===== src/rtl/tdc_tapped_line_channel.sv =====
// Tapped MUX delay-line TDC channel: samples an NTAPS-deep carry-style chain every clock
// and emits one timestamp (coarse count + popcount fine code) per accepted hit rising edge.

module tdc_mux_cell (
  input  logic a_i,
  input  logic b_i,
  input  logic s_i,
  output logic y_o
);
  assign y_o = s_i ? a_i : b_i;
endmodule

module tdc_tapped_line_channel #(
  parameter int NTAPS       = 64,
  parameter int COARSE_W    = 16,
  parameter int FINE_W      = $clog2(NTAPS + 1),
  parameter int DEAD_CYCLES = 4
) (
  input  logic                clk,
  input  logic                rst_n,
  input  logic                filtered_hit,
  input  logic                enable,
  output logic                tdc_valid,
  output logic [COARSE_W-1:0] tdc_coarse,
  output logic [FINE_W-1:0]   tdc_fine,
  output logic                tdc_sat,
  output logic                hit_lost,
  output logic                busy
);

  typedef enum logic {
    ST_IDLE = 1'b0,
    ST_DEAD = 1'b1
  } state_e;

  // Valid/ready note: there is no back-pressure; tdc_valid is a one-cycle strobe and the
  // timestamp fields stay stable until the next strobe, so the consumer must take it that cycle.

  logic [NTAPS-1:0] tap_w;
  logic [NTAPS-1:0] snap_w;

  for (genvar k = 0; k < NTAPS; k++) begin : g_tap
    logic a_w;
    logic z_w;
    if (k == 0) begin : g_first
      assign a_w = filtered_hit;
    end else begin : g_next
      assign a_w = g_tap[k-1].z_w;
    end
    (* keep = "true", dont_touch = "true" *)
    tdc_mux_cell u_cell (
      .a_i (a_w),
      .b_i (1'b0),
      .s_i (1'b1),
      .y_o (z_w)
    );
    assign tap_w[k] = z_w;
  end

  assign snap_w = tap_w;

  function automatic logic [FINE_W-1:0] popcount(input logic [NTAPS-1:0] v);
    logic [FINE_W-1:0] c;
    c = '0;
    for (int i = 0; i < NTAPS; i++) begin
      c = c + FINE_W'(v[i]);
    end
    return c;
  endfunction

  logic [COARSE_W-1:0] coarse_cnt_q, coarse_cnt_d;
  logic [NTAPS-1:0]    s1_taps_q, s2_taps_q;
  logic [COARSE_W-1:0] s1_coarse_q, s2_coarse_q;
  logic                prev_tap0_q;
  state_e              state_q, state_d;
  logic [7:0]          dead_cnt_q, dead_cnt_d;
  logic                hit_lost_q, hit_lost_d;
  logic                s3_valid_q;
  logic [COARSE_W-1:0] s3_coarse_q;
  logic [FINE_W-1:0]   s3_fine_q;
  logic                s3_sat_q;
  logic                out_valid_q;
  logic [COARSE_W-1:0] out_coarse_q;
  logic [FINE_W-1:0]   out_fine_q;
  logic                out_sat_q;

  logic                s2_tap0;
  logic                rise;
  logic                detect;
  logic [FINE_W-1:0]   s2_pop;
  logic                s4_load;

  assign s2_tap0 = s2_taps_q[0];
  assign rise    = s2_tap0 & ~prev_tap0_q;
  assign detect  = rise & enable & (state_q == ST_IDLE);
  assign s2_pop  = popcount(s2_taps_q);
  // An enable drop aborts a timestamp still sitting in S3.
  assign s4_load = s3_valid_q & enable;

  assign coarse_cnt_d = enable ? coarse_cnt_q + COARSE_W'(1) : '0;

  always_comb begin
    state_d    = state_q;
    dead_cnt_d = dead_cnt_q;
    hit_lost_d = hit_lost_q;
    if (!enable) begin
      state_d    = ST_IDLE;
      dead_cnt_d = '0;
      hit_lost_d = 1'b0;
    end else begin
      case (state_q)
        ST_IDLE: begin
          if (detect) begin
            state_d    = ST_DEAD;
            dead_cnt_d = 8'(DEAD_CYCLES);
          end
        end
        ST_DEAD: begin
          if (rise) begin
            hit_lost_d = 1'b1;
          end
          if (dead_cnt_q != 8'd0) begin
            dead_cnt_d = dead_cnt_q - 8'd1;
          end
          // Leave dead time only once the window has expired and the hit has fallen.
          if ((dead_cnt_q <= 8'd1) && !s2_tap0) begin
            state_d = ST_IDLE;
          end
        end
        default: begin
          state_d = ST_IDLE;
        end
      endcase
    end
  end

  always_ff @(posedge clk or negedge rst_n) begin
    if (!rst_n) begin
      coarse_cnt_q <= '0;
      s1_taps_q    <= '0;
      s1_coarse_q  <= '0;
      s2_taps_q    <= '0;
      s2_coarse_q  <= '0;
      prev_tap0_q  <= 1'b0;
      state_q      <= ST_IDLE;
      dead_cnt_q   <= '0;
      hit_lost_q   <= 1'b0;
    end else begin
      coarse_cnt_q <= coarse_cnt_d;
      s1_taps_q    <= snap_w;
      s1_coarse_q  <= coarse_cnt_q;
      s2_taps_q    <= s1_taps_q;
      s2_coarse_q  <= s1_coarse_q;
      prev_tap0_q  <= s2_tap0;
      state_q      <= state_d;
      dead_cnt_q   <= dead_cnt_d;
      hit_lost_q   <= hit_lost_d;
    end
  end

  always_ff @(posedge clk or negedge rst_n) begin
    if (!rst_n) begin
      s3_valid_q   <= 1'b0;
      s3_coarse_q  <= '0;
      s3_fine_q    <= '0;
      s3_sat_q     <= 1'b0;
      out_valid_q  <= 1'b0;
      out_coarse_q <= '0;
      out_fine_q   <= '0;
      out_sat_q    <= 1'b0;
    end else begin
      s3_valid_q  <= detect;
      if (detect) begin
        s3_coarse_q <= s2_coarse_q;
        s3_fine_q   <= s2_pop;
        s3_sat_q    <= (s2_pop == FINE_W'(NTAPS));
      end
      out_valid_q <= s4_load;
      if (s4_load) begin
        out_coarse_q <= s3_coarse_q;
        out_fine_q   <= s3_fine_q;
        out_sat_q    <= s3_sat_q;
      end
    end
  end

  assign tdc_valid  = out_valid_q;
  assign tdc_coarse = out_coarse_q;
  assign tdc_fine   = out_fine_q;
  assign tdc_sat    = out_sat_q;
  assign hit_lost   = hit_lost_q;
  assign busy       = (state_q == ST_DEAD);

endmodule


===== config.mk =====
export PLATFORM = ihp-sg13g2
export DESIGN_NAME = tdc_tapped_line_channel
export DESIGN_NICKNAME = d
export VERILOG_FILES = /design/src/rtl/tdc_tapped_line_channel.sv
export SDC_FILE = /design/constraint.sdc
export NUM_CORES = 1
export LEC_CHECK = 0
export ABC_AREA = 0
export BUFFER_PORTS_ARGS = -buffer_cell sg13g2_buf_4
export CAP_MARGIN = 40
export CORE_MARGIN = 20
export CORE_UTILIZATION = 30
export CTS_BUF_LIST = sg13g2_buf_4
export DETAILED_ROUTE_END_ITERATION = 6
export GPL_TIMING_DRIVEN = 0
export PLACE_DENSITY = 0.55
export SETUP_SLACK_MARGIN = 0.02
export SLEW_MARGIN = 10
export SYNTH_ARGS = -nofsm -noshare
export SYNTH_HDL_FRONTEND = slang
export SYNTH_SLANG_ARGS = --single-unit

===== constraint.sdc =====
create_clock -name clk -period 18.9 [get_ports clk]
set_clock_uncertainty 0.2 [all_clocks]
set_input_delay 0 -clock clk [delete_from_list [all_inputs] [get_ports clk]]
set_output_delay 0 -clock clk [all_outputs]
set_load 0.05 [all_outputs]

===== ihp-sg13g2_excerpts/config.mk =====
# Excerpt of ihp-sg13g2/config.mk
# A value set with ?= is a default, which the design's own settings replace.
export DONT_USE_CELLS += \
sg13g2_lgcp_1 \
sg13g2_sighold \
sg13g2_slgcp_1 \
sg13g2_dfrbp_2
export CORE_MARGIN ?= 17.5
export PLACE_DENSITY ?= 0.65
export MIN_ROUTING_LAYER    ?= Metal2
export MAX_ROUTING_LAYER    ?= Metal5

===== ihp-sg13g2_excerpts/tech.lef =====
# Excerpt of ihp-sg13g2/lef/sg13g2_tech.lef
LAYER Metal1
  TYPE ROUTING ;
  DIRECTION HORIZONTAL ;
  PITCH 0.42 ;
  WIDTH 0.16 ;
END Metal1
LAYER Metal2
  TYPE ROUTING ;
  DIRECTION VERTICAL ;
  PITCH 0.48 ;
  WIDTH 0.20 ;
END Metal2
LAYER Metal3
  TYPE ROUTING ;
  DIRECTION HORIZONTAL ;
  PITCH 0.42 ;
  WIDTH 0.20 ;
END Metal3
LAYER Metal4
  TYPE ROUTING ;
  DIRECTION VERTICAL ;
  PITCH 0.48 ;
  WIDTH 0.20 ;
END Metal4
LAYER Metal5
  TYPE ROUTING ;
  DIRECTION HORIZONTAL ;
  PITCH 0.42 ;
  WIDTH 0.20 ;
END Metal5
# Excerpt of ihp-sg13g2/lef/sg13g2_stdcell.lef
SITE CoreSite
  CLASS CORE ;
  SIZE 0.48 BY 3.78 ;
END CoreSite

===== ihp-sg13g2_excerpts/setRC.tcl =====
# Excerpt of ihp-sg13g2/setRC.tcl
# Resistance in kohm and capacitance in pF, per um of wire. Final timing uses extracted values instead.
set_layer_rc -layer Metal2 -resistance 2.53519E-03 -capacitance 1.69121E-04
set_layer_rc -layer Metal3 -resistance 1.54329E-03 -capacitance 1.82832E-04
set_layer_rc -layer Metal4 -resistance 6.31424E-04 -capacitance 1.66454E-04
set_layer_rc -layer Metal5 -resistance 6.84051E-04 -capacitance 8.57431E-05
set_wire_rc -signal -resistance 2.07259E-03 -capacitance 1.73072E-04
set_wire_rc -clock -resistance 2.48603E-03 -capacitance 1.44812E-04

===== ihp-sg13g2_excerpts/cells.lib =====
/* Excerpt of the cell library that the flow read, with its values unchanged. It holds, for a
   selection of cell families, the type with the most instances after synthesis (run 1). Some cells
   of the worst setup path after layout (run 1) are included. Delay tables are given for some arcs
   of that path. Further tables are examples, with their first few index points only. Other cells,
   attributes and tables are omitted. */
/* ihp-sg13g2/lib/sg13g2_stdcell_typ_1p20V_25C.lib */
library (sg13g2_stdcell_typ_1p20V_25C) {
  delay_model : table_lookup;
  capacitive_load_unit (1,pf);
  leakage_power_unit : "1pW";
  time_unit : "1ns";
  voltage_unit : "1V";
  nom_temperature : 25;
  nom_voltage : 1.2;
  operating_conditions (sg13g2_stdcell_typ_1p20V_25C) {
    process : 1;
    temperature : 25;
    voltage : 1.2;
  }
  lu_table_template (TIMING_DELAY_7x7ds1) {
    variable_1 : input_net_transition;
    variable_2 : total_output_net_capacitance;
  }
  power_lut_template (passive_POWER_7x1ds1) {
    variable_1 : input_transition_time;
  }
  cell (sg13g2_buf_4) {
    area : 14.5152;
    pin (X) {
      direction : "output";
      function : "A";
      timing () {
        related_pin : "A";
        timing_sense : positive_unate;
        timing_type : combinational;
        cell_fall (TIMING_DELAY_7x7ds1) {
          index_1 ("0.0186, 0.0966, 0.174, 0.3294, 0.6408, 1.263, 2.5074");
          index_2 ("0.001, 0.0936, 0.156, 0.2592, 0.432, 0.72, 1.2");
          values ( \
            "0.0624446, 0.126646, 0.162059, 0.219971, 0.3164, 0.47678, 0.744084", \
            "0.0998451, 0.165055, 0.200625, 0.258456, 0.354944, 0.515315, 0.782426", \
            "0.124525, 0.191821, 0.227359, 0.285247, 0.381483, 0.541902, 0.809068", \
            "0.159644, 0.231784, 0.267445, 0.325087, 0.421314, 0.581694, 0.848629", \
            "0.206049, 0.287523, 0.324136, 0.381138, 0.476863, 0.636349, 0.903047", \
            "0.260422, 0.356317, 0.393672, 0.451581, 0.546171, 0.704788, 0.970741", \
            "0.316414, 0.433542, 0.476436, 0.536923, 0.632485, 0.792146, 1.05667" \
          );
        }
      }
    }
    pin (A) {
      direction : "input";
      capacitance : 0.00370215;
      rise_capacitance : 0.0038592;
      fall_capacitance : 0.00354511;
    }
  }
  cell (sg13g2_dfrbpq_1) {
    area : 48.9888;
    cell_leakage_power : 510.516;
    pin (Q) {
      direction : "output";
      function : "IQ";
    }
    pin (CLK) {
      direction : "input";
      capacitance : 0.00276968;
      rise_capacitance : 0.00296935;
      fall_capacitance : 0.00253673;
      internal_power () {
        rise_power (passive_POWER_7x1ds1) {
          index_1 ("0.0186, 0.0966");
          values ( \
            "0.0110468, 0.0106605" \
          );
        }
      }
    }
    pin (D) {
      direction : "input";
      capacitance : 0.00141962;
      rise_capacitance : 0.00140953;
      fall_capacitance : 0.00142972;
    }
    pin (RESET_B) {
      direction : "input";
      capacitance : 0.00508666;
      rise_capacitance : 0.00509659;
      fall_capacitance : 0.00507838;
    }
    ff (IQ,IQN) {
      clear : "RESET_B'";
      clocked_on : "CLK";
      next_state : "D";
    }
  }
  cell (sg13g2_dlygate4sd3_1) {
    area : 16.3296;
    pin (X) {
      direction : "output";
      function : "A";
      timing () {
        related_pin : "A";
        timing_sense : positive_unate;
        timing_type : combinational;
        cell_fall (TIMING_DELAY_7x7ds1) {
          index_1 ("0.0186, 0.0966, 0.174, 0.3294, 0.6408, 1.263, 2.5074");
          index_2 ("0.001, 0.0234, 0.039, 0.0648, 0.108, 0.18, 0.3");
          values ( \
            "0.35893, 0.437052, 0.476526, 0.536837, 0.634141, 0.794506, 1.061", \
            "0.402075, 0.480173, 0.51913, 0.579847, 0.677245, 0.837373, 1.10383", \
            "0.438218, 0.516379, 0.555918, 0.616099, 0.71346, 0.873871, 1.14025", \
            "0.499116, 0.577275, 0.61644, 0.677031, 0.774362, 0.93469, 1.20117", \
            "0.593103, 0.671387, 0.710501, 0.770994, 0.868489, 1.02876, 1.29527", \
            "0.727564, 0.805561, 0.84478, 0.905353, 1.00285, 1.16316, 1.42966", \
            "0.90967, 0.988401, 1.02775, 1.08858, 1.18601, 1.34632, 1.61288" \
          );
        }
      }
    }
    pin (A) {
      direction : "input";
      capacitance : 0.00150175;
      rise_capacitance : 0.00148316;
      fall_capacitance : 0.00152035;
    }
  }
  cell (sg13g2_mux2_1) {
    area : 18.144;
    cell_leakage_power : 246.339;
    pin (X) {
      direction : "output";
      function : "(!S*A0)+(S*A1)";
      timing () {
        related_pin : "A1";
        timing_sense : positive_unate;
        timing_type : combinational;
        cell_fall (TIMING_DELAY_7x7ds1) {
          index_1 ("0.0186, 0.0966, 0.174, 0.3294, 0.6408, 1.263, 2.5074");
          index_2 ("0.001, 0.0234, 0.039, 0.0648, 0.108, 0.18, 0.3");
          values ( \
            "0.0969935, 0.171768, 0.209285, 0.267736, 0.364094, 0.52397, 0.790293", \
            "0.128675, 0.204437, 0.242149, 0.300674, 0.397011, 0.557194, 0.823168", \
            "0.152699, 0.230586, 0.268573, 0.327502, 0.423945, 0.58401, 0.850178", \
            "0.188545, 0.271794, 0.310339, 0.370033, 0.467021, 0.627078, 0.893433", \
            "0.239042, 0.332715, 0.372456, 0.432614, 0.529993, 0.690466, 0.957403", \
            "0.306832, 0.41617, 0.459313, 0.521213, 0.618894, 0.779639, 1.04617", \
            "0.400154, 0.532625, 0.581955, 0.649399, 0.748703, 0.910653, 1.17651" \
          );
        }
      }
    }
    pin (A0) {
      direction : "input";
      capacitance : 0.00278055;
      rise_capacitance : 0.00282301;
      fall_capacitance : 0.00273808;
    }
    pin (A1) {
      direction : "input";
      capacitance : 0.00288461;
      rise_capacitance : 0.0029269;
      fall_capacitance : 0.00284232;
    }
    pin (S) {
      direction : "input";
      capacitance : 0.00505031;
      rise_capacitance : 0.00509659;
      fall_capacitance : 0.00500403;
    }
  }
  cell (sg13g2_nand2_1) {
    area : 7.2576;
    cell_leakage_power : 81.2456;
    pin (Y) {
      direction : "output";
      function : "!(A*B)";
    }
    pin (A) {
      direction : "input";
      capacitance : 0.00288593;
      rise_capacitance : 0.00292764;
      fall_capacitance : 0.00284422;
    }
    pin (B) {
      direction : "input";
      capacitance : 0.00297812;
      rise_capacitance : 0.00309603;
      fall_capacitance : 0.0028602;
    }
  }
  cell (sg13g2_nor2_1) {
    area : 7.2576;
    cell_leakage_power : 82.9235;
    pin (Y) {
      direction : "output";
      function : "!(A+B)";
    }
    pin (A) {
      direction : "input";
      capacitance : 0.00304068;
      rise_capacitance : 0.00301218;
      fall_capacitance : 0.00306918;
    }
    pin (B) {
      direction : "input";
      capacitance : 0.00291906;
      rise_capacitance : 0.00299277;
      fall_capacitance : 0.00284534;
    }
  }
  cell (sg13g2_xnor2_1) {
    area : 14.5152;
    cell_leakage_power : 194.767;
    pin (Y) {
      direction : "output";
      function : "!(A^B)";
    }
    pin (A) {
      direction : "input";
      capacitance : 0.00562179;
      rise_capacitance : 0.00565498;
      fall_capacitance : 0.0055886;
    }
    pin (B) {
      direction : "input";
      capacitance : 0.00508831;
      rise_capacitance : 0.00510961;
      fall_capacitance : 0.00506701;
    }
  }
}

* The excerpt's cells in the synthesized netlist (run 1) *
cells by type
  cell                           count  total area (um^2)
  dfrbpq_1                       235    11512.4
  mux2_1                         113    2050.3
  xnor2_1                        95     1378.9
  nand2_1                        81     587.9
  nor2_1                         78     566.1
  types not in the excerpt (28)  371    3652.0
  all cells                      973    19747.5

* Cell delays on the worst setup path of the routed design (run 1) *
Loads are pin plus wire capacitance. Wire resistance can move a delay away from a plain table lookup.

launch
  kind = input -> register
  input arrival = 0.0000 ns

arcs
  cell            pins     edges         wire delay to the input (ns)  input transition (ns)  load capacitance (pF)  arc delay (ns)  output arrival (ns)
  dlygate4sd3_1   A to X   fall to fall  0.0000                        0.0001                 0.0053                 0.3638          0.3638
  buf_4           A to X   fall to fall  0.0001                        0.0433                 0.0020                 0.0750          0.4389
  dlygate4sd3_1   A to X   fall to fall  0.0000                        0.0181                 0.0036                 0.3677          0.8066
  mux2_1          A1 to X  fall to fall  0.0000                        0.0386                 0.0063                 0.1230          0.9296
  mux2_1          A1 to X  fall to fall  0.0001                        0.0434                 0.0058                 0.1231          1.0528
  mux2_1          A1 to X  fall to fall  0.0000                        0.0422                 0.0062                 0.1238          1.1767
  mux2_1          A1 to X  fall to fall  0.0001                        0.0430                 0.0065                 0.1253          1.3021
  mux2_1          A1 to X  fall to fall  0.0001                        0.0439                 0.0080                 0.1306          1.4327
  mux2_1          A1 to X  fall to fall  0.0001                        0.0479                 0.0091                 0.1359          1.5687
  mux2_1          A1 to X  fall to fall  0.0001                        0.0512                 0.0084                 0.1349          1.7037
  mux2_1          A1 to X  fall to fall  0.0001                        0.0491                 0.0058                 0.1255          1.8292
  mux2_1          A1 to X  fall to fall  0.0000                        0.0423                 0.0059                 0.1231          1.9524
  (+43 left out)  -        -             -                             -                      -                      -               -
  mux2_1          A1 to X  fall to fall  0.0000                        0.0422                 0.0177                 0.1622          7.6128
  mux2_1          A1 to X  fall to fall  0.0006                        0.0788                 0.0059                 0.1381          7.7515
  mux2_1          A1 to X  fall to fall  0.0000                        0.0432                 0.0062                 0.1245          7.8760
  mux2_1          A1 to X  fall to fall  0.0000                        0.0432                 0.0063                 0.1248          8.0008
  mux2_1          A1 to X  fall to fall  0.0001                        0.0435                 0.0056                 0.1223          8.1232
  mux2_1          A1 to X  fall to fall  0.0000                        0.0416                 0.0059                 0.1227          8.2459
  mux2_1          A1 to X  fall to fall  0.0000                        0.0423                 0.0062                 0.1239          8.3699
  mux2_1          A1 to X  fall to fall  0.0000                        0.0430                 0.0057                 0.1226          8.4925
  mux2_1          A1 to X  fall to fall  0.0000                        0.0419                 0.0059                 0.1230          8.6155
  mux2_1          A1 to X  fall to fall  0.0000                        0.0424                 0.0059                 0.1232          8.7387
  mux2_1          A1 to X  fall to fall  0.0000                        0.0425                 0.0051                 0.1205          8.8592
  mux2_1          A1 to X  fall to fall  0.0000                        0.0405                 0.0019                 0.1090          8.9683

end of the path
  arrival time = 8.9683 ns
  required time = 18.9625 ns
  setup slack = 9.9942 ns

==> results of run 1 <==
==> path summary, 6_finish.rpt <==
| path | to | slack, ns | cells past startpoint |
|---|---|---|---|
| worst max-delay path | s1_taps_q[63] | 9.99 | 67 |
| worst min-delay path | s2_taps_q[7] | -0.003 | 0 |
| worst max register to register | s3_fine_q[5] | 15.22 | 19 |
| worst min register to register | s2_taps_q[7] | -0.003 | 0 |
| max in group asynchronous | s1_coarse_q[2] | 17.31 | 7 |
| min in group asynchronous | s2_taps_q[45] | 0.22 | 3 |
==> cells by family after synthesis <==
logic type                Yosys count  share of synthesized area [%]
AOI/OAI and AO/OA                 152                           7.77
xor gates and xnor gates          121                           8.89
buffers and inverters              64                           2.18
DFF                               235                           58.3
muxes                             113                           10.4
other                               2                         0.0735
and+or+nand+nor                   286                           12.4
==> through the flow <==
stage	util [%]	instance area, um2
global route	35.8	23200
detailed placement	33.1	21500
floorplan	-	20700
finish	35.8	23200
CTS	35.8	23200
global placement	32.5	21100
==> registers in the layout (all words and copies together), names as in the netlist, 7 cells and up <==
register,flops
coarse_cnt_q,16
dead_cnt_q,8
s1_coarse_q,16
s1_taps_q,64
s2_coarse_q,16
s2_taps_q,64
s3_coarse_q,16
s3_fine_q,7
tdc_coarse,16
tdc_fine,7
==> Yosys cell counts (all sizes together), types with 19 or more instances <==
cell,instances
a21oi,52
buf,42
dfrbpq,235
inv,22
mux2,113
nand2,82
nor2,78
o21ai,61
or2,19
xnor2,95
xor2,26
==> repair_timing <==
action,in CTS,in global routing
endpoints found under the hold margin,69,0
endpoints found under the setup margin,0,0
setup buffers,0,0
hold buffers,47,0
==> worst register-to-register path: stages (launching register included) <==
cell and delay (ns):
dfrbpq_1 0.21, xnor2_1 0.11, xnor2_1 0.28, xnor2_1 0.30, a21oi_2 0.14, nand3_1 0.13
a21oi_1 0.13, xnor2_1 0.12, xnor2_1 0.14, buf_1 0.12, buf_1 0.14, o21ai_1 0.24
nand2_2 0.20, xnor2_1 0.23, nand3_1 0.15, a22oi_1 0.15, a21oi_1 0.10, a221oi_1 0.26
a21o_1 0.17, a21oi_1 0.06
==> layout make-up <==
type                            count  area share (%)
Clock inverter                     26           0.757
Sequential cell                   235            49.5
Tie cell                          128            4.00
Buffer                             42            1.34
Timing Repair Buffer              129            6.77
Clock buffer                       57            3.56
Multi-Input combinational cell    672            33.5
Inverter                           22           0.515
==> cell usage in the layout, fill, tap and decap left out, types with 6 or more instances in the layout <==
cell / instances
a21o_1: 18
a21oi_1: 49
a221oi_1: 10
buf_4: 86
and4_1: 6
or3_1: 7
nand4_1: 9
tielo: 64
xor2_1: 26
or2_1: 19
o21ai_1: 61
inv_2: 10
nand2_1: 81
nor2_1: 78
dlygate4sd3_1: 47
a22oi_1: 11
dfrbpq_1: 235
nor3_1: 12
nand3_1: 18
nand2b_1: 17
xnor2_1: 95
and3_1: 10
inv_1: 35
and2_1: 14
tiehi: 64
mux2_1: 113
buf_1: 92
==> routing by layer <==
metal   vias up  global-route usage (%)  wire length, um
Metal5        -                       0                4
Metal4        2                  0.0290              432
Metal3      100                    6.69            12000
Metal2     3017                    10.6            15800
Metal1     4031                       -                -
==> qor.yml, run 1 <==
status:
  outcome: "finished with violations"
  violations: "negative hold slack"
worst_setup_path:
  cp_common_cell: "mux2_1"
  path_class: "input pin to flop"
  critPathLaunch: "filtered_hit"
  critPathMaxFanout: 2
  slowest_stage: "dlygate4sd3_1"
  critPathBufInv: 3
  worst_ep_arrival_time_ns: 8.97
  crit_family: "multiplexers"
  cp-end-kind: "flop"
  r2r_start: "s2_taps_q[23]"
  cp.required_ns: 18.96
  slowest_delay_ns: 0.37
  start_kind: "input pin"
grt:
  grtUsageTotal_pct: 4.24
  grt_pass1_vias: 7190
  grt_max_degree: 9
  grt_pass1_wl_mm: 45.4
  antenna_found_initial: 0
  grt_overflow: 0
synth:
  ys_types: 33
  yosysSeqAreaShare_pct: 58.3
  ys_warn_count: 65
  synth_area_per_cell_um2: 20.3
  synth_top_area_share_pct: 58.3
  syn_area_um2: 19700
  synthFlopType: "dfrbpq_1"
  syn-instance-count: 973
  synth.area.top_cells: "dfrbpq_1, mux2_1, xnor2_1"
  yosysTopAreaCell: "dfrbpq_1"
  ys_ff_latch: 235
timing:
  period_minus_slack_ns: 8.91
  rsz0062_at_grt: "no"
  setup_tns_ns: 0
  setup-violations-final: 0
  worst-slew-pin-transition_ns: 0.486
  slew_headroom_pct: 80.6
  period_share_pct: 47.1
  fmax_ghz: 0.112
  slew_viol_final: 0
  timing.final.ws_setup_ns: 9.99
  holdWs_ns: -0.00308
  drv_fanout: 0
  hold_viol: 13
clock_tree:
  cts.sinks: 235
  cts_resized: 0
  cts_buffers: 50
  cts_max_level: 3
  cts.path.max_buffers: 3
  cts_tree: "done"
  cts_root_buf: "buf_4"
  insertion_delay_ns: 0.38
  clkTransAtPathRegs_ns: 0.05
floorplan:
  taps: 0
  rows: 67
  dieHeight_um: 297
  fp.dieW_um: 297
  dieArea_um2: 88000
  start_util_pct: 30.4
  num_io_pins: 31
  coreArea_um2: 64900
min_path:
  hold_start: "s1_taps_q[7]"
  min_path_type: "flop to flop"
drt:
  drcViolationCount: 0
  drt.antenna.violating_nets: 0
  vias_per_cell: 5.45
  drtPass1Iterations: 4
  drt_wl_total_mm: 28.2
  num_vias: 7150
  detail_route.iter0.violations: 262
  detail_route.wl_per_cell_um: 21.5
placed_design:
  dp_hpwl_mm: 20.9
  place_ws_ns: 10.21
  gp_congestion: 0.460
  place_inst: 1181
  io_buffers: 29
finish:
  fill_cells: 4084
  area_growth_pct: 17.7
  num-nets-final: 1284
  drive_gt1_share_pct: 8.31
  multi_input_area_um2: 7790
  regArea_um2: 11500
  diodes: 0
  fin_cells: 1311
run:
  cap_viol_max_count: 0
Power of run 1 is not shown: default switching activity piles up to over one toggle a cycle in this logic, so the estimate is an artifact.
==> inputs of run 2 (changes only) <==
- ABC_AREA: 0 -> 1
- PLACE_DENSITY: 0.55 -> 0.56
- clock period: 18.9 -> 7.5 ns (I/O delays scaled with it)
==> qor.yml, run 2 <==
min_path:
  min_path_type: "flop to flop"
  hold_depth: 0
clock_tree:
  cts.path.max_buffers: 3
  cts_buffers: 50
  cts_max_level: 3
  cts.sinks: 235
  cts_root_buf: "buf_4"
  insertion_delay_ns: 0.40
  cts_tree: "done"
  clkTransAtPathRegs_ns: 0.04
  cts_resized: 0
power_and_ir_drop:
  p_leak_nw: 2710
  clockPowerShare_pct: 14.2
  combPwrFrac_pct: 42.2
  net-switching-power_w: 0.00141
  sw_frac_of_total_pct: 32.9
  seq_power_share_pct: 43.6
  peakVddDrop_v: 0.0199
  intPower_w: 0.00287
  power.density_nw_per_um2: 178
finish:
  area_growth_pct: 19.5
  top_regs: "s1_taps_q x64, s2_taps_q x64"
  drive_gt1_share_pct: 23.3
  diodes: 0
  layout_commonest_cell: "dfrbpq_1"
  num-nets-final: 1581
  final_cell_mix: "dfrbpq_1, nand2_2, nand2_1"
grt:
  use_metal4_pct: 0
  grtUsageTotal_pct: 4.16
  top_usage_layer: "Metal2"
  grt_use_metal2_pct: 10.4
  grt_overflow: 0
  grt_max_degree: 9
  grt_pass1_wl_mm: 45.4
  grt_pass1_vias: 7513
  antenna_found_initial: 0
  use_metal3_pct: 6.58
floorplan:
  dieHeight_um: 300
  taps: 0
  coreArea_um2: 65600
  dieArea_um2: 89800
  start_util_pct: 30.8
  rows: 67
  num_io_pins: 31
  fp.dieW_um: 300
timing:
  hold_viol: 9
  holdWs_ns: -0.00442
  slew_viol_final: 0
  drv_fanout: 0
  setup_tns_ns: 0
  fmax_ghz: 0.154
  setup-violations-final: 0
  worst-slew-pin-transition_ns: 0.279
  slew_headroom_pct: 88.9
  rsz0062_at_grt: "no"
  period_minus_slack_ns: 6.50
  period_share_pct: 86.7
  timing.final.ws_setup_ns: 1.00
status:
  outcome: "finished with violations"
  violations: "negative hold slack"
synth:
  ys_ff_latch: 235
  yosysTopAreaCell: "dfrbpq_1"
  ys_types: 29
  yosysSeqAreaShare_pct: 56.9
  yosysMostFrequentCell: "dfrbpq_1"
  synth.area.top_cells: "dfrbpq_1, nand2_2, nand2_1"
  syn_area_um2: 20200
  synth_top_area_share_pct: 56.9
  ys_warn_count: 65
  syn-instance-count: 1205
  synthFlopType: "dfrbpq_1"
  synth_area_per_cell_um2: 16.8
  synthTopCellsByCount: "dfrbpq_1, nand2_2, nand2_1, inv_1, nand3_1"
worst_setup_path:
  start_kind: "input pin"
  slowest_delay_ns: 0.38
  worst_ep_arrival_time_ns: 6.56
  slowest_stage: "dlygate4sd3_1"
  path_class: "input pin to flop"
  critPathMaxFanout: 2
  reg2reg_depth: 28
  cp-end-kind: "flop"
  cp.required_ns: 7.56
  cp_common_cell: "nand2_2"
drt:
  drt.antenna.violating_nets: 0
  detail_route.wl_per_cell_um: 17.2
  vias_per_cell: 4.69
  num_vias: 7543
  drcViolationCount: 0
  drtPass1Iterations: 4
  detail_route.iter0.violations: 281
  drt_wl_total_mm: 27.6
placed_design:
  place_ws_ns: 1.19
  dp_hpwl_mm: 20.6
  gp_congestion: 0.455
  io_buffers: 30
run:
  cap_viol_max_count: 0
-- run 2: cell count changes after synthesis, moves of 16 or more --
cell and change:
nand3_1 +56, buf_1 -26, a21o_1 -16, mux2_1 -109, xnor2_1 -35, nand2_2 +206
inv_1 +101, or2_1 -16, inv_2 +64, nand2_1 +93, nor2_1 -24
-- run 2: what timing repair did --
| item | 4_1_cts | 5_1_grt |
|---|---|---|
| hold buffers | 45 | 0 |
| hold endpoints to repair | 71 | 0 |
| setup buffers | 0 | 0 |
-- run 2: cells by family after synthesis --
family | after synthesis | share of synthesized area (%)
other | 2 | 0.0718
xor gates and xnor gates | 77 | 5.53
DFF | 235 | 56.9
muxes | 4 | 0.359
buffers and inverters | 201 | 6.13
AOI/OAI and AO/OA | 101 | 4.68
and+or+nand+nor | 585 | 26.3
-- run 2: cell type report --
cell class                      instances  area, um2
Tie cell                              192       1390
Buffer                                 13       94.3
Fill cell                            4155      41500
Clock inverter                         27        171
Timing Repair Buffer                  130       1570
Sequential cell                       235      11500
Clock buffer                           57        827
Multi-Input combinational cell        767       7450
Inverter                              188       1140
-- run 2: path summary, 6_finish.rpt --
kind | slack [ns] | endpoint | start
max | 1.0 | s1_taps_q[63] | filtered_hit
min | -0.004 | s2_taps_q[32] | s1_taps_q[32]
max reg2reg | 3.95 | s3_fine_q[4] | s2_taps_q[0]
min reg2reg | -0.004 | s2_taps_q[32] | s1_taps_q[32]
max in group asynchronous | 5.97 | s2_taps_q[5] | rst_n
min in group asynchronous | 0.32 | s1_taps_q[44] | rst_n
-- run 2: stage by stage --
step | utilization, % | power, W | hold slack [ns] | instance area [um2] | cells
global route | 36.8 | 0.00459 | 0.00338 | 24200 | 1609
detailed placement | 34.2 | 0.00368 | -0.0158 | 22400 | 1480
CTS | 36.8 | 0.00431 | 0.000473 | 24200 | 1609
floorplan | - | 0.00336 | -0.103 | 21600 | 1395
finish | 36.8 | 0.00429 | -0.00442 | 24200 | 1609
global placement | 33.6 | 0.00363 | -0.0160 | 22000 | 1425
-- run 2: worst max-delay path: cells and delay by family --
| kind | cells | cell delay (ns) |
|---|---|---|
| simple gates | 128 | 5.58 |
| buf+inv | 3 | 0.81 |
-- run 2: power by group through the flow --
stage,logic [W],registers (W),clock network (W)
after CTS,0.00181,0.00187,0.000623
after global routing,0.00203,0.00188,0.000682
after global placement,0.00173,0.00190,0
after floorplan,0.00143,0.00194,0
final,0.00181,0.00187,0.000608
after detailed placement,0.00179,0.00189,0
-- run 2: per-layer routing --
metal / wire, um / part of all wire, %
Metal2: 15800 / 57
Metal3: 11500 / 42
Metal4: 284 / 1.0
Metal5: 1 / 0.0036
(Power assumes the default switching activity.)
==> inputs of run 3 (changes only) <==
- PLACE_DENSITY: 0.56 -> not set
- PLACE_DENSITY_LB_ADDON: not set -> 0.05
==> qor.yml, run 3 (same netlist as run 2, synthesis figures left out) <==
status:
  outcome: "finished with violations"
  violations: "negative hold slack"
power_and_ir_drop:
  peakVddDrop_v: 0.00617
  p_leak_nw: 2700
  power.density_nw_per_um2: 178
  total_power_w: 0.00429
clock_tree:
  cts_max_level: 3
  cts.sinks: 235
  cts_tree: "done"
  cts.path.max_buffers: 3
  insertion_delay_ns: 0.39
  clkTransAtPathRegs_ns: 0.05
  cts_resized: 0
  cts_buffers: 53
  cts_root_buf: "buf_4"
placed_design:
  gp_congestion: 0.453
  dp_hpwl_mm: 22.4
  place_ws_ns: 0.933
  io_buffers: 30
  place_inst: 1480
floorplan:
  dieArea_um2: 89800
  taps: 0
  start_util_pct: 30.8
  dieHeight_um: 300
  num_io_pins: 31
  rows: 67
  fp.dieW_um: 300
  coreArea_um2: 65600
worst_setup_path:
  cp.required_ns: 7.58
  path_class: "input pin to flop"
  cp-end-kind: "flop"
  worst_ep_arrival_time_ns: 6.65
  critPathMaxFanout: 2
  slowest_stage: "dlygate4sd3_1"
  cp_common_cell: "nand2_2"
  start_kind: "input pin"
  slowest_delay_ns: 0.38
timing:
  fmax_ghz: 0.152
  period_minus_slack_ns: 6.57
  period_share_pct: 87.6
  drv_fanout: 0
  slew_viol_final: 0
  setup-violations-final: 0
  setup_tns_ns: 0
  holdWs_ns: -0.0152
  rsz0062_at_grt: "no"
  timing.final.ws_setup_ns: 0.930
  slew_headroom_pct: 89.8
  hold_viol: 16
  worst-slew-pin-transition_ns: 0.257
finish:
  drive_gt1_share_pct: 23.6
  num-nets-final: 1582
  final_cell_mix: "dfrbpq_1, nand2_2, nand2_1"
  layout_commonest_cell: "dfrbpq_1"
  fin_cells: 1604
  diodes: 0
  top_regs: "s1_taps_q x64, s2_taps_q x64"
  area_growth_pct: 19.2
grt:
  antenna_found_initial: 0
  grtUsageTotal_pct: 4.40
  grt_overflow: 0
  grt_pass1_vias: 7842
  grt_pass1_wl_mm: 47.5
  grt_max_degree: 9
drt:
  detail_route.iter0.violations: 202
  drt_wl_total_mm: 29.2
  drt.antenna.violating_nets: 0
  num_vias: 7442
  detail_route.wl_per_cell_um: 18.2
  drtPass1Iterations: 4
  vias_per_cell: 4.64
  drcViolationCount: 0
run:
  cap_viol_max_count: 0
min_path:
  min_path_type: "flop to flop"
==> run 3: per-layer routing <==
layer	wire length [um]	global-route usage, %
Metal5	0	0
Metal4	104	0
Metal2	15600	10.2
Metal3	13400	7.64
==> run 3: cell type report <==
class	count	area, um2
clock buffer	57	827
sequential	235	11500
buffer	13	94.3
clock inverter	24	149
timing repair buffer	128	1520
fill	4204	41600
tie	192	1390
multi-input combinational	767	7450
inverter	188	1140
==> run 3: power breakdown <==
group          internal, W  switching, W  total [W]
combinational     0.000749       0.00108    0.00182
sequential         0.00183     0.0000359    0.00187
clock             0.000290      0.000306   0.000599
==> run 3: critical path, delay by kind of cell <==
family	cells	cell delay [ns]
buf+inv	3	0.81
simple gates	128	5.73
==> run 3: final timing paths <==
path                       slack, ns         endpoint      startpoint  depth (start not counted)
setup / recovery                0.93    s1_taps_q[63]    filtered_hit                        131
min in group asynchronous       0.20     s2_taps_q[8]           rst_n                          3
max in group asynchronous       6.03  s1_coarse_q[12]           rst_n                          7
hold / removal                 -0.02   s2_coarse_q[6]  s1_coarse_q[6]                          0
setup reg to reg                4.01     s3_fine_q[4]    s2_taps_q[0]                         29
hold reg to reg                -0.02   s2_coarse_q[6]  s1_coarse_q[6]                          0
==> run 3: metrics by stage <==
stage          cell area, um2  utilization (%)
2_1_floorplan           21600                -
3_3_place_gp            22000             33.6
3_5_place_dp            22400             34.2
4_1_cts                 24100             36.7
5_1_grt                 24100             36.7
6_report                24100             36.7
==> run 3: repair_timing <==
| item | CTS | global route |
|---|---|---|
| setup buffers | 0 | 2 |
| setup endpoints to repair | 0 | 2 |
| hold buffers | 40 | 1 |
| endpoints found under the hold margin | 79 | 1 |
